File: config.mk
export PLATFORM = ihp-sg13g2
export DESIGN_NAME = bip_acc_unit
export DESIGN_NICKNAME = d
export VERILOG_FILES = /design/src/rtl/bip_acc_unit.sv
export SDC_FILE = /design/constraint.sdc
export NUM_CORES = 1
export LEC_CHECK = 0
export BUFFER_PORTS_ARGS = -buffer_cell sg13g2_buf_2
export CAP_MARGIN = 30
export CORE_ASPECT_RATIO = 2
export CORE_MARGIN = 20
export CORE_UTILIZATION = 50
export DETAILED_ROUTE_END_ITERATION = 7
export PLACE_DENSITY = 0.67
export SYNTH_ARGS = -nofsm -noshare
export SYNTH_HDL_FRONTEND = slang
export SYNTH_SLANG_ARGS = --single-unit
File: constraint.sdc
create_clock -name i_clk -period 6.3 [get_ports i_clk]
set_input_delay 0.315 -clock i_clk [delete_from_list [all_inputs] [get_ports i_clk]]
set_output_delay 0.315 -clock i_clk [all_outputs]
set_load 0.03 [all_outputs]
File: src/rtl/bip_acc_unit.sv
// Accumulator unit: operand/memory loads, a single-cycle ALU with {Z,N,C,V} flags,
// and an iterative shift-add multiplier that stalls further writes while it runs.
module bip_acc_unit #(
  parameter int unsigned NB_BITS = 16,
  parameter int unsigned NB_OPER = 11
) (
  input  logic               i_clk,
  input  logic               i_rst,
  input  logic [NB_BITS-1:0] i_data_mem,
  input  logic [NB_OPER-1:0] i_data_ins,
  input  logic [1:0]         i_sel_a,
  input  logic               i_sel_b,
  input  logic               i_wr_acc,
  input  logic [2:0]         i_op,
  output logic [NB_BITS-1:0] o_acc,
  output logic [NB_BITS-1:0] o_data,
  output logic [3:0]         o_flags,
  output logic               o_busy,
  output logic               o_done
);

  localparam int unsigned Msb     = NB_BITS - 1;
  localparam int unsigned CntW    = (NB_BITS > 1) ? $clog2(NB_BITS) : 1;
  localparam logic [CntW-1:0] CntLast = CntW'(NB_BITS - 1);

  typedef enum logic [2:0] {
    OpSub = 3'b000,
    OpAdd = 3'b001,
    OpAnd = 3'b010,
    OpOr  = 3'b011,
    OpXor = 3'b100,
    OpSll = 3'b101,
    OpSra = 3'b110,
    OpMul = 3'b111
  } op_e;

  typedef enum logic [0:0] {StIdle, StMul} state_e;

  state_e              state_q;
  logic [NB_BITS-1:0]  acc_q;
  logic [3:0]          flags_q;
  logic                busy_q;
  logic                done_q;
  logic [CntW-1:0]     cnt_q;
  logic [NB_BITS-1:0]  mcand_q;
  logic [NB_BITS-1:0]  mplier_q;
  logic [NB_BITS-1:0]  prod_q;

  logic [NB_BITS-1:0]  sext_ins;
  logic [NB_BITS-1:0]  opb;
  logic [NB_BITS:0]    sum;
  logic [NB_BITS-1:0]  alu_res;
  logic                alu_c;
  logic                alu_v;
  logic [NB_BITS-1:0]  prod_step;
  op_e                 op;

  assign op       = op_e'(i_op);
  assign sext_ins = NB_BITS'($signed(i_data_ins));
  assign opb      = i_sel_b ? sext_ins : i_data_mem;
  assign prod_step = prod_q + (mplier_q[0] ? mcand_q : '0);

  always_comb begin
    sum     = '0;
    alu_res = '0;
    alu_c   = 1'b0;
    alu_v   = 1'b0;
    unique case (op)
      OpSub: begin
        sum     = {1'b0, acc_q} - {1'b0, opb};
        alu_res = sum[NB_BITS-1:0];
        // Borrow shows up in the extra top bit; C is its inverse.
        alu_c   = ~sum[NB_BITS];
        alu_v   = (acc_q[Msb] ^ opb[Msb]) & (alu_res[Msb] ^ acc_q[Msb]);
      end
      OpAdd: begin
        sum     = {1'b0, acc_q} + {1'b0, opb};
        alu_res = sum[NB_BITS-1:0];
        alu_c   = sum[NB_BITS];
        alu_v   = ~(acc_q[Msb] ^ opb[Msb]) & (alu_res[Msb] ^ acc_q[Msb]);
      end
      OpAnd: alu_res = acc_q & opb;
      OpOr:  alu_res = acc_q | opb;
      OpXor: alu_res = acc_q ^ opb;
      OpSll: begin
        alu_res = acc_q << 1;
        alu_c   = acc_q[Msb];
      end
      OpSra: begin
        alu_res = {acc_q[Msb], acc_q[Msb:1]};
        alu_c   = acc_q[0];
      end
      OpMul: alu_res = '0;
      default: alu_res = '0;
    endcase
  end

  always_ff @(posedge i_clk) begin
    if (i_rst) begin
      state_q  <= StIdle;
      acc_q    <= '0;
      flags_q  <= '0;
      busy_q   <= 1'b0;
      done_q   <= 1'b0;
      cnt_q    <= '0;
      mcand_q  <= '0;
      mplier_q <= '0;
      prod_q   <= '0;
    end else begin
      done_q <= 1'b0;
      unique case (state_q)
        StIdle: begin
          if (i_wr_acc) begin
            case (i_sel_a)
              2'b00: begin
                acc_q   <= i_data_mem;
                flags_q <= {i_data_mem == '0, i_data_mem[Msb], flags_q[1:0]};
              end
              2'b01: begin
                acc_q   <= sext_ins;
                flags_q <= {sext_ins == '0, sext_ins[Msb], flags_q[1:0]};
              end
              2'b10: begin
                if (op == OpMul) begin
                  mcand_q  <= acc_q;
                  mplier_q <= opb;
                  prod_q   <= '0;
                  cnt_q    <= '0;
                  busy_q   <= 1'b1;
                  state_q  <= StMul;
                end else begin
                  acc_q   <= alu_res;
                  flags_q <= {alu_res == '0, alu_res[Msb], alu_c, alu_v};
                end
              end
              default: ;
            endcase
          end
        end
        StMul: begin
          prod_q   <= prod_step;
          mcand_q  <= mcand_q << 1;
          mplier_q <= mplier_q >> 1;
          cnt_q    <= cnt_q + 1'b1;
          // Last iteration: commit the product directly from the adder output.
          if (cnt_q == CntLast) begin
            acc_q   <= prod_step;
            flags_q <= {prod_step == '0, prod_step[Msb], 2'b00};
            busy_q  <= 1'b0;
            done_q  <= 1'b1;
            state_q <= StIdle;
          end
        end
        default: state_q <= StIdle;
      endcase
    end
  end

  assign o_acc   = acc_q;
  assign o_data  = acc_q;
  assign o_flags = flags_q;
  assign o_busy  = busy_q;
  assign o_done  = done_q;

endmodule
==> qor.csv, run 1 <==
stage,metric,value,unit
placed_design,gp_congestion,0.600,
global_route,track_usage,0.114,
finish,final_nets,1386,
floorplan,dieArea,0.0450,sq mm
timing,rsz0062_at_grt,false,
finish,nFillCells,1744,
global_route,grt.overflow.total,0,
global_route,grt_pass1_vias,8529,
timing,whs,0.230,ns
finish,synthToLayoutAreaGrowth,9.42,%
floorplan,coreArea,0.0281,sq mm
yosys,yosys_warnings,1,
timing,fin_setup_tns,0,ns
setup_path,timing.rr.start,o_acc[2]$_SDFFE_PP0P_,
timing,clock_skew,0.00508,ns
detailed_routing,wl_metal2,19500,microns
power_and_ir_drop,p_leak,811,nW
detailed_routing,vias,9301,
detailed_routing,drcViolationCount,0,
yosys,synth_ff_type,dfrbpq_1,
setup_path,reg2reg_to,o_flags[3]$_SDFFE_PP0P_,
yosys,ys_ff_latch,74,
setup_path,r2r_setup_slack,3.47,ns
clock_network,cts_resized,0,
clock_network,clock-sinks,74,
clock_network,post-cts-setup-buffers,0,
timing,slew_viol_final,0,
clock_network,clock_latency,0.28,ns
detailed_routing,vias_per_cell,6.87,
min_path,min_from,i_rst,
floorplan,n_tap_cell,0,
power_and_ir_drop,powerDensity,95.0,mW/mm^2
detailed_routing,detail_route.first_pass.iterations,5,
setup_path,critPathArrivalTime,3.03,ns
timing,drv_fanout,0,
setup_path,cp-end-kind,flop,
timing,setup_viol,0,
min_path,hp-class,in2reg,
detailed_routing,metal3_length,14300,microns
clock_network,cts_root_buffer,buf_8,
yosys,synthCells,1215,
finish,finalCoreUtilization,0.564,
placed_design,dp_hpwl,31600,microns
clock_network,cts_inserted_buffers,25,
setup_path,cp_max_fo,8,
yosys,synth_seq_area_share,0.250,
min_path,whs_endpoint,mcand_q[11]$_SDFFE_PP0P_,
yosys,ys_types,40,
timing,fmax,346,MHz
floorplan,ioPinCount,74,
yosys,syn_area_per_cell,11.9,sq um
yosys,synth_area,0.0145,sq mm
setup_path,crit_type,in2reg,
run_status,status,"finished, final reports clean",
detailed_routing,drtIter0Drc,1087,
detailed_routing,wl_metal4,4600,microns
floorplan,rows,62,
global_route,grt_max_degree,9,
finish,finalNonFillerCells,1354,
power_and_ir_drop,total_power,1.51,mW
detailed_routing,wl_per_cell,28.3,microns
floorplan,fp.dieW,160,microns
timing,tightest_slew,0.603,ns
floorplan,die_h,281,microns
floorplan,start_util,0.515,
detailed_routing,wl,38400,microns
finish,drive_gt1_frac,0.0842,
timing,relSlewSlack,0.760,
min_path,min_path_cells,2,
setup_path,startpoint_type,input port,
timing,finalHoldViolations,0,
timing,period_minus_slack,2.89,ns
clock_network,path_clk_slew,0.03,ns
clock_network,htreeDepth,4,
power_and_ir_drop,ir_drop,2.73,mV
global_route,grt_first_pass_wirelength,58400,microns
finish,n_antenna_cell,0,
placed_design,io_buffers,73,
setup_path,r2r_cells,14,
clock_network,clockBufferDepth,3,
detailed_routing,antenna_left,0,
global_route,antenna_found_initial,0,
setup_path,critPathRequiredTime,6.45,ns
clock_network,tritoncts,done,
placed_design,dp_cells,1323,
timing,fin_crit_sh,0.458,
clock_network,cts_hold_buffers,0,
job,max_cap_violations,0,
[registers in the layout, indices dropped and copies added (netlist names)]
name / cells
o_done: 1
prod_q: 16
o_acc: 15
o_flags: 4
state_q: 1
o_busy: 1
mplier_q: 16
cnt_q: 4
mcand_q: 16
[how the worst max path moves through the flow]
| stage | start | endpoint | depth (start not counted) | slack (ns) |
|---|---|---|---|---|
| after global routing | o_acc[2]$_SDFFE_PP0P_ | o_flags[3]$_SDFFE_PP0P_ | 14 | 3.23 |
| final | i_sel_b | o_flags[3]$_SDFFE_PP0P_ | 16 | 3.41 |
| after global placement | i_sel_b | o_acc[12]$_SDFFE_PP0P_ | 16 | 3.21 |
| after detailed placement | i_sel_b | o_acc[12]$_SDFFE_PP0P_ | 16 | 3.18 |
| after CTS | i_sel_b | o_acc[12]$_SDFFE_PP0P_ | 16 | 3.47 |
| after floorplan | i_sel_b | o_flags[3]$_SDFFE_PP0P_ | 17 | 3.94 |
[critical path: stages]
cell,delay (ns)
buf_2,0.08
buf_1,0.20
mux2_1,0.27
buf_1,0.17
or2_1,0.16
a221oi_1,0.16
a21oi_1,0.12
o21ai_1,0.32
a21oi_1,0.19
or3_1,0.18
a221oi_1,0.18
nand4_1,0.21
nor4_1,0.16
and4_1,0.20
a22oi_1,0.07
o21ai_1,0.06
[per-layer routing]
layer,global-route usage,vias up,part of all wire
Metal2,0.318,4248,0.51
Metal1,-,4482,-
Metal4,0.0205,6,0.12
Metal5,0,-,0.00044
Metal3,0.142,565,0.37
[synthesized netlist by cell type (2+ instances only)]
| cell type | count | area share |
|---|---|---|
| xnor2_1 | 36 | 0.036 |
| a221oi_1 | 46 | 0.046 |
| or2_1 | 10 | 0.0063 |
| or3_2 | 2 | 0.0020 |
| a21oi_2 | 3 | 0.0030 |
| nand2b_1 | 21 | 0.013 |
| nor4_1 | 28 | 0.021 |
| buf_2 | 8 | 0.0050 |
| nand3b_1 | 9 | 0.0079 |
| nor2_1 | 178 | 0.089 |
| and3_1 | 6 | 0.0053 |
| a21o_1 | 27 | 0.024 |
| or3_1 | 8 | 0.0070 |
| o21ai_1 | 93 | 0.058 |
| or2_2 | 4 | 0.0030 |
| inv_1 | 48 | 0.018 |
| or4_1 | 3 | 0.0030 |
| buf_8 | 15 | 0.024 |
| nand3_1 | 23 | 0.014 |
| xor2_1 | 13 | 0.013 |
| nand4_1 | 17 | 0.013 |
| nor3_1 | 49 | 0.031 |
| nor2b_1 | 10 | 0.0063 |
| and2_1 | 33 | 0.021 |
| buf_1 | 108 | 0.054 |
| a22oi_1 | 43 | 0.032 |
| a21oi_1 | 134 | 0.084 |
| and4_1 | 4 | 0.0040 |
| buf_4 | 7 | 0.0070 |
| nor2_2 | 3 | 0.0023 |
| mux2_1 | 17 | 0.021 |
| dfrbpq_1 | 74 | 0.25 |
| nand2_1 | 128 | 0.064 |
[stage by stage]
step / setup slack (ns) / instance area, sq um
floorplan: 3.94 / 15000
global placement: 3.21 / 15100
detailed placement: 3.18 / 15100
finish: 3.41 / 15800
CTS: 3.47 / 15800
global route: 3.23 / 15800
[layout make-up]
class	instances	area, sq um	share of cell area
clock buffer	25	764	0.0482
clock inverter	6	32.7	0.00206
inverter	49	269	0.0169
multi-input combinational	952	9230	0.582
sequential	74	3630	0.229
tie	74	537	0.0339
timing repair buffer	174	1400	0.0880
[cell usage in the layout (no fill, tap or decap), types with 23 or more instances in the layout]
cell and instances:
tiehi 74, nor4_1 28, and2_1 33, nand3_1 23, nand2_1 128, buf_2 73
a22oi_1 43, o21ai_1 93, a21o_1 27, nor2_1 178, a221oi_1 46, buf_1 101
inv_1 54, a21oi_1 134, nor3_1 49, xnor2_1 36, dfrbpq_1 74
[kinds of logic after synthesis]
kind of cell / Yosys count / share of synthesized area
compound gates: 346 / 0.247
xor+xnor: 49 / 0.0491
other cells: 1 / 0.000501
buf+inv: 188 / 0.112
mux: 19 / 0.0253
flops: 74 / 0.250
simple gates: 538 / 0.315
[power breakdown]
part	total (mW)	internal, mW	switching [mW]
combinational	0.288	0.0958	0.192
clock	0.559	0.384	0.174
sequential	0.659	0.650	0.00928
total	1.51	1.13	0.375
(Power assumes the default switching activity.)
==> inputs of run 2 (changes only) <==
clock period = 2.8 ns   (was 6.3 ns; I/O delays follow)
==> run 2 against run 1 <==
Clock power is 120% higher. Sequential power is 130% higher. Total power increased by 130%. Routed wire length rose by 2.7%. Clock-buffer cell count did not move. Flip-flop and latch count unchanged. Register-to-register slack worse by 3.2 ns. Critical endpoint is now o_acc[14]$_SDFFE_PP0P_. Global-route usage grew 0.29 points. Final area grew 1.7%. Via count grew 1.8%.
==> qor.csv, run 2 (synthesis results as in run 1) <==
stage,metric,value,unit,change
detailed_routing,metal3_length,14200,microns,was 14300 microns
setup_path,cp_common_cell,a221oi_1,,
job,max_cap_violations,0,,unchanged
finish,seqCellArea,0.00363,sq mm,unchanged
finish,synthToLayoutAreaGrowth,11.2,%,was 9.42%
timing,setup_slack,0.245,ns,was 3.41 ns
min_path,min_path_cells,2,,unchanged
clock_network,clockBufferDepth,3,,unchanged
setup_path,crit_family,compound AO/OA/AOI/OAI gates,,unchanged
min_path,min_from,i_rst,,unchanged
detailed_routing,drcViolationCount,0,,unchanged
floorplan,start_util,0.515,,unchanged
global_route,antenna_found_initial,0,,unchanged
detailed_routing,drtIter0Drc,755,,was 1087
timing,tightest_slew,0.447,ns,was 0.603 ns
detailed_routing,wl_metal2,20100,microns,was 19500 microns
timing,slew_viol_final,0,,unchanged
timing,relSlewSlack,0.822,,was 0.760
min_path,whs_endpoint,cnt_q[3]$_SDFFE_PP0P_,,was mcand_q[11]$_SDFFE_PP0P_
timing,setup_viol,0,,unchanged
detailed_routing,vias_per_cell,6.83,,was 6.87
setup_path,slowest_stage,dfrbpq_1,,was o21ai_1
finish,final_nets,1418,,was 1386
power_and_ir_drop,swShare,0.250,,was 0.249
setup_path,critPathRequiredTime,2.95,ns,was 6.45 ns
timing,period_minus_slack,2.56,ns,
timing,clock_skew,0.00419,ns,was 0.00508 ns
setup_path,cp-end-kind,flop,,unchanged
clock_network,cts_root_buffer,buf_8,,unchanged
setup_path,startpoint_type,flop,,was input port
global_route,grt.overflow.total,0,,unchanged
power_and_ir_drop,powerDensity,211,mW/mm^2,was 95.0 mW/mm^2
finish,multi_input_area,0.00923,sq mm,unchanged
finish,drive_gt1_frac,0.0895,,was 0.0842
placed_design,io_buffers,73,,unchanged
placed_design,place_ws,0.0979,ns,was 3.18 ns
power_and_ir_drop,pwr-share-comb,0.195,,was 0.191
min_path,hp-class,in2reg,,unchanged
timing,drv_fanout,0,,unchanged
setup_path,r2r_cells,14,,unchanged
power_and_ir_drop,intPower,2.55,mW,was 1.13 mW
detailed_routing,wl_per_cell,28.4,microns,was 28.3 microns
finish,final_cell_mix,"nor2_1, a21oi_1, nand2_1, buf_1, o21ai_1",,unchanged
finish,n_antenna_cell,0,,unchanged
timing,finalHoldViolations,0,,unchanged
timing,fmax,391,MHz,
detailed_routing,wl_metal4,4960,microns,was 4600 microns
placed_design,gp_congestion,0.633,,was 0.600
setup_path,cp.depth,14,,was 16
floorplan,coreArea,0.0281,sq mm,unchanged
detailed_routing,antenna_left,0,,unchanged
floorplan,rows,62,,unchanged
setup_path,cpPeakStageDelay,0.27,ns,was 0.32 ns
clock_network,htreeDepth,4,,unchanged
global_route,grt_first_pass_wirelength,59700,microns,was 58400 microns
power_and_ir_drop,power.switching,0.850,mW,was 0.375 mW
floorplan,n_tap_cell,0,,unchanged
run_status,status,"finished, final reports clean",,unchanged
placed_design,dp_hpwl,32800,microns,was 31600 microns
floorplan,dieArea,0.0450,sq mm,unchanged
floorplan,ioPinCount,74,,unchanged
finish,reg_top3,"mcand_q x16, mplier_q x16, prod_q x16",,unchanged
finish,final_common_cell,nor2_1,,unchanged
timing,fin_crit_sh,0.913,,
clock_network,tritoncts,done,,unchanged
timing,fin_setup_tns,0,ns,unchanged
setup_path,path_cells,"a22oi_1, o21ai_1, a21oi_2, a221oi_1, buf_2, nor4_1, nor4_2, a221oi_1, or4_1, a221oi_1, xnor2_1, nand2_1, nand3_1, a21oi_1",,"was buf_2, buf_1, mux2_1, buf_1, or2_1, a221oi_1, a21oi_1, o21ai_1, a21oi_1, or3_1, a221oi_1, nand4_1, nor4_1, and4_1, a22oi_1, o21ai_1"
clock_network,clock_latency,0.28,ns,about the same
setup_path,reg2reg_to,o_acc[14]$_SDFFE_PP0P_,,was o_flags[3]$_SDFFE_PP0P_
power_and_ir_drop,clockPowerShare,0.367,,was 0.371
floorplan,fp.dieW,160,microns,unchanged
power_and_ir_drop,ir_drop,5.05,mV,was 2.73 mV
setup_path,timing.rr.start,mcand_q[1]$_SDFFE_PP0P_,,was o_acc[2]$_SDFFE_PP0P_
global_route,grt_pass1_vias,8627,,was 8529
clock_network,clock-sinks,74,,unchanged
finish,finalCoreUtilization,0.573,,was 0.564
power_and_ir_drop,pwr-share-seq,0.437,,was 0.438
clock_network,cts_inserted_buffers,25,,unchanged
power_and_ir_drop,p_leak,793,nW,was 811 nW
detailed_routing,wl,39400,microns,was 38400 microns
setup_path,r2r_setup_slack,0.24,ns,was 3.47 ns
global_route,grt_max_degree,9,,unchanged
setup_path,critPathArrivalTime,2.70,ns,was 3.03 ns
global_route,track_usage,0.117,,was 0.114
setup_path,crit_type,reg2reg,,was in2reg
detailed_routing,vias,9464,,was 9301
floorplan,die_h,281,microns,unchanged
setup_path,crit_buf_inv,1,,was 3
clock_network,path_clk_slew,0.03,ns,about the same
setup_path,cp_max_fo,8,,unchanged
finish,nFillCells,1744,,unchanged
detailed_routing,detail_route.first_pass.iterations,5,,unchanged
run 2: how the worst max path moves through the flow:
stage | slack, ns | end | start
global placement | 0.08 | o_acc[14]$_SDFFE_PP0P_ | i_sel_b
global route | -0.009 | o_flags[3]$_SDFFE_PP0P_ | mcand_q[1]$_SDFFE_PP0P_
finish | 0.24 | o_acc[14]$_SDFFE_PP0P_ | mcand_q[1]$_SDFFE_PP0P_
floorplan | 0.61 | o_flags[3]$_SDFFE_PP0P_ | o_acc[2]$_SDFFE_PP0P_
CTS | 0.19 | o_acc[14]$_SDFFE_PP0P_ | mcand_q[1]$_SDFFE_PP0P_
detailed placement | 0.1 | o_flags[3]$_SDFFE_PP0P_ | i_sel_b
run 2: power groups by stage:
stage          logic, mW  clock network (mW)  registers, mW
3_5_place_dp       0.647                   0           1.50
2_1_floorplan      0.447                   0           1.50
6_report           0.665                1.25           1.49
5_1_grt            0.721                1.31           1.49
4_1_cts            0.650                1.26           1.49
3_3_place_gp       0.646                   0           1.50
run 2: layout make-up:
class,instances,area share
sequential,74,0.225
tie,74,0.0333
multi-input combinational,952,0.573
inverter,49,0.0167
clock inverter,6,0.00203
timing repair buffer,206,0.103
clock buffer,25,0.0474
run 2: worst reg2reg max path, stage delays in order (launching register included):
cell	delay, ns
dfrbpq_1	0.27
a22oi_1	0.12
o21ai_1	0.21
a21oi_2	0.16
a221oi_1	0.17
buf_2	0.13
nor4_1	0.06
nor4_2	0.19
a221oi_1	0.16
or4_1	0.24
a221oi_1	0.24
xnor2_1	0.16
nand2_1	0.07
nand3_1	0.13
a21oi_1	0.12
run 2: metal layers:
metal   part of all wire  global-route usage  up-vias
Metal3              0.36               0.144      591
Metal5            0.0026                   0        -
Metal2              0.51               0.327     4306
Metal1                 -                   -     4550
Metal4              0.13              0.0227       17
run 2: what timing repair did:
item / CTS / global route
setup buffers: 0 / 3
gates resized for setup: 0 / 0
endpoints found under the setup margin: 0 / 2
hold buffers: 0 / 0
run 2: stage by stage:
step / hold WS (ns) / power (mW) / cells / cell area [sq um]
after floorplan: 0.284 / 1.95 / 1288 / 15000
after global placement: 0.294 / 2.15 / 1352 / 15300
after detailed placement: 0.302 / 2.15 / 1352 / 15300
after CTS: 0.0645 / 3.39 / 1383 / 16100
after global routing: 0.0713 / 3.52 / 1386 / 16100
final: 0.0824 / 3.40 / 1386 / 16100
==> inputs of run 3 (changes only) <==
ABC_AREA = 1   (was unset)
HOLD_SLACK_MARGIN = 0.05   (was unset)
PLACE_DENSITY = 0.68   (was 0.67)
==> run 3 against run 2 <==
Routed wire length fell by 23%. Synthesized area down 19%. Cell count down 14%. Non-clock buffer count fell by 65. First-iteration DRC count is 31% lower. Global-route usage is 0.65 points lower. Maximum frequency up 3.4%. Clock skew rose by 0.0030 ns. Die area down 15%. Clock-buffer cell count did not move. Synthesized cell count fell by 17%.
==> qor.csv, run 3 <==
stage,metric,value,unit,change
run_status,status,"finished, final reports clean",,unchanged
power_and_ir_drop,p_leak,614,nW,was 793 nW
yosys,synth_ff_type,dfrbpq_1,,unchanged
timing,fin_crit_sh,0.883,,was 0.913
floorplan,n_tap_cell,0,,unchanged
yosys,ys_ff_latch,74,,unchanged
finish,synthToLayoutAreaGrowth,15.8,%,was 11.2%
floorplan,die_h,257,microns,was 281 microns
yosys,yosys-top-cells-area,"dfrbpq_1, nand2_1, a21oi_1",,"was dfrbpq_1, nor2_1, a21oi_1"
finish,final_nets,1219,,was 1418
setup_path,critPathArrivalTime,2.63,ns,was 2.70 ns
yosys,synth_common_cells,"nand2_1, inv_1, a21oi_1",,"was nor2_1, a21oi_1, nand2_1"
timing,period_minus_slack,2.47,ns,was 2.56 ns
yosys,synth_top_area_share,0.309,,was 0.250
timing,setup_viol,0,,unchanged
timing,finalHoldViolations,0,,unchanged
power_and_ir_drop,powerDensity,240,mW/mm^2,was 211 mW/mm^2
clock_network,htreeDepth,4,,unchanged
global_route,grt_pass1_vias,6991,,was 8627
clock_network,clock-sinks,74,,unchanged
floorplan,ioPinCount,74,,unchanged
detailed_routing,wl,30500,microns,was 39400 microns
clock_network,path_clk_slew,0.03,ns,about the same
power_and_ir_drop,swShare,0.236,,was 0.250
floorplan,fp.dieW,148,microns,was 160 microns
clock_network,cts_root_buffer,buf_8,,unchanged
clock_network,cts_resized,0,,unchanged
setup_path,cp-startpoint,o_acc[1]$_SDFFE_PP0P_,,was mcand_q[1]$_SDFFE_PP0P_
placed_design,io_buffers,73,,unchanged
power_and_ir_drop,total_power,3.25,mW,was 3.40 mW
placed_design,gp_congestion,0.533,,was 0.633
detailed_routing,vias,7340,,was 9464
timing,clock_skew,0.00723,ns,was 0.00419 ns
setup_path,timing.rr.start,o_acc[1]$_SDFFE_PP0P_,,was mcand_q[1]$_SDFFE_PP0P_
timing,fin_setup_tns,0,ns,unchanged
timing,slew_viol_final,0,,unchanged
finish,seqCellArea,0.00363,sq mm,about the same
setup_path,cpPeakStageDelay,0.24,ns,was 0.27 ns
clock_network,post-cts-setup-buffers,0,,unchanged
finish,multi_input_area,0.00676,sq mm,was 0.00923 sq mm
yosys,syn_area_per_cell,11.6,sq um,was 11.9 sq um
detailed_routing,drtIter0Drc,520,,was 755
power_and_ir_drop,clockPowerShare,0.385,,was 0.367
setup_path,cp-end-kind,flop,,unchanged
finish,nFillCells,1443,,was 1744
yosys,synth_area,0.0117,sq mm,was 0.0145 sq mm
detailed_routing,drcViolationCount,0,,unchanged
min_path,hp-class,in2reg,,unchanged
clock_network,cts_hold_buffers,0,,unchanged
setup_path,reg2reg_to,o_flags[3]$_SDFFE_PP0P_,,was o_acc[14]$_SDFFE_PP0P_
power_and_ir_drop,pwr-share-seq,0.460,,was 0.437
power_and_ir_drop,intPower,2.48,mW,was 2.55 mW
yosys,yosys_warnings,1,,unchanged
min_path,min_path_cells,5,,was 2
finish,n_antenna_cell,0,,unchanged
setup_path,cp_common_cell,nand2_2,,was a221oi_1
yosys,synth_area_leader_cell,dfrbpq_1,,unchanged
setup_path,slowest_stage,dfrbpq_2,,was dfrbpq_1
detailed_routing,detail_route.first_pass.iterations,4,,was 5
global_route,grt_max_degree,9,,unchanged
yosys,synthCells,1009,,was 1215
floorplan,start_util,0.513,,was 0.515
setup_path,crit_type,reg2reg,,unchanged
setup_path,critPathRequiredTime,2.96,ns,was 2.95 ns
timing,fmax,405,MHz,was 391 MHz
detailed_routing,wl_per_cell,25.7,microns,was 28.4 microns
global_route,grt.overflow.total,0,,unchanged
setup_path,cp_max_fo,8,,unchanged
floorplan,rows,56,,was 62
timing,rsz0062_at_grt,false,,
setup_path,startpoint_type,flop,,unchanged
clock_network,cts_inserted_buffers,25,,unchanged
timing,setup_slack,0.329,ns,was 0.245 ns
power_and_ir_drop,ir_drop,2.18,mV,was 5.05 mV
floorplan,coreArea,0.0229,sq mm,was 0.0281 sq mm
floorplan,dieArea,0.0381,sq mm,was 0.0450 sq mm
global_route,grt_first_pass_wirelength,47200,microns,was 59700 microns
detailed_routing,vias_per_cell,6.18,,was 6.83
timing,drv_fanout,0,,unchanged
global_route,track_usage,0.110,,was 0.117
placed_design,dp_hpwl,25300,microns,was 32800 microns
placed_design,place_ws,0.172,ns,was 0.0979 ns
finish,reg_top3,"mcand_q x16, mplier_q x16, prod_q x16",,unchanged
clock_network,clockBufferDepth,3,,unchanged
finish,final_common_cell,nand2_1,,was nor2_1
yosys,synth_seq_area_share,0.309,,was 0.250
setup_path,r2r_setup_slack,0.33,ns,was 0.24 ns
job,max_cap_violations,0,,unchanged
finish,drive_gt1_frac,0.147,,was 0.0895
yosys,yosysMostFrequentCell,nand2_1,,was nor2_1
global_route,antenna_found_initial,0,,unchanged
finish,final_cell_mix,"nand2_1, inv_1, a21oi_1, nor2_1, tiehi",,"was nor2_1, a21oi_1, nand2_1, buf_1, o21ai_1"
power_and_ir_drop,pwr-share-comb,0.155,,was 0.195
setup_path,r2r_cells,28,,was 14
timing,relSlewSlack,0.837,,was 0.822
clock_network,tritoncts,done,,unchanged
setup_path,endpoint,o_flags[3]$_SDFFE_PP0P_,,was o_acc[14]$_SDFFE_PP0P_
clock_network,clock_latency,0.28,ns,about the same
power_and_ir_drop,power.switching,0.768,mW,was 0.850 mW
timing,tightest_slew,0.409,ns,was 0.447 ns
detailed_routing,antenna_left,0,,unchanged
yosys,ys_types,34,,was 40
run 3: cell count changes in the layout (fill, tap and decap cells not counted), moves of 34 or more:
cell     previous run  this run
nand3_1            23        58
nand2_1           128       182
nor3_1             49        15
nand2_2             1        56
o21ai_1            93        46
buf_1             123        68
inv_1              54       123
nor2_1            178       112
run 3: kinds of logic after synthesis:
family                 count (synthesis)  share of synthesized area
AO/OA/AOI/OAI                        249                      0.216
XOR/XNOR                              18                     0.0223
buffers and inverters                190                      0.114
flip-flops                            74                      0.309
other                                  1                   0.000619
AND/OR/NAND/NOR                      477                      0.339
run 3: cell type report:
class | count | area share
clock buffer | 25 | 0.0563
sequential | 74 | 0.267
inverter | 123 | 0.0512
clock inverter | 6 | 0.00241
timing repair buffer | 141 | 0.0851
multi-input combinational | 744 | 0.498
tie | 74 | 0.0396
run 3: worst min path at each step:
stage	from	endpoint
final	i_data_mem[13]	o_acc[13]$_SDFFE_PP0P_
after global routing	i_data_mem[13]	o_acc[13]$_SDFFE_PP0P_
after CTS	i_data_mem[13]	o_acc[13]$_SDFFE_PP0P_
after detailed placement	o_busy$_SDFFE_PP0P_	o_busy$_SDFFE_PP0P_
after global placement	o_busy$_SDFFE_PP0P_	o_busy$_SDFFE_PP0P_
after floorplan	mcand_q[0]$_SDFFE_PP0P_	mcand_q[0]$_SDFFE_PP0P_
run 3: metal layers:
| layer | wire length, microns | GRT usage | part of all wire |
|---|---|---|---|
| Metal4 | 2990 | 0.00764 | 0.098 |
| Metal2 | 15900 | 0.309 | 0.52 |
| Metal5 | 0 | 0 | 0 |
| Metal3 | 11600 | 0.145 | 0.38 |
run 3: power by group through the flow:
stage	logic [mW]	clock network [mW]	registers, mW
final	0.503	1.25	1.50
after global routing	0.555	1.31	1.50
after CTS	0.497	1.26	1.50
after detailed placement	0.495	0	1.51
after global placement	0.494	0	1.51
after floorplan	0.347	0	1.51
run 3: critical path: cells and delay by family, from the launching register on:
family	cells	cell delay [ns]
simple gates	25	1.85
flops	1	0.24
compound gates	2	0.19
buf+inv	1	0.08
run 3: metrics by stage:
step / instances / instance area (sq um) / util / hold slack [ns]
2_1_floorplan: 1082 / 12300 / - / 0.279
3_3_place_gp: 1156 / 12800 / 0.559 / 0.290
3_5_place_dp: 1156 / 12800 / 0.559 / 0.296
4_1_cts: 1187 / 13600 / 0.594 / 0.171
5_1_grt: 1187 / 13600 / 0.594 / 0.190
6_report: 1187 / 13600 / 0.594 / 0.193
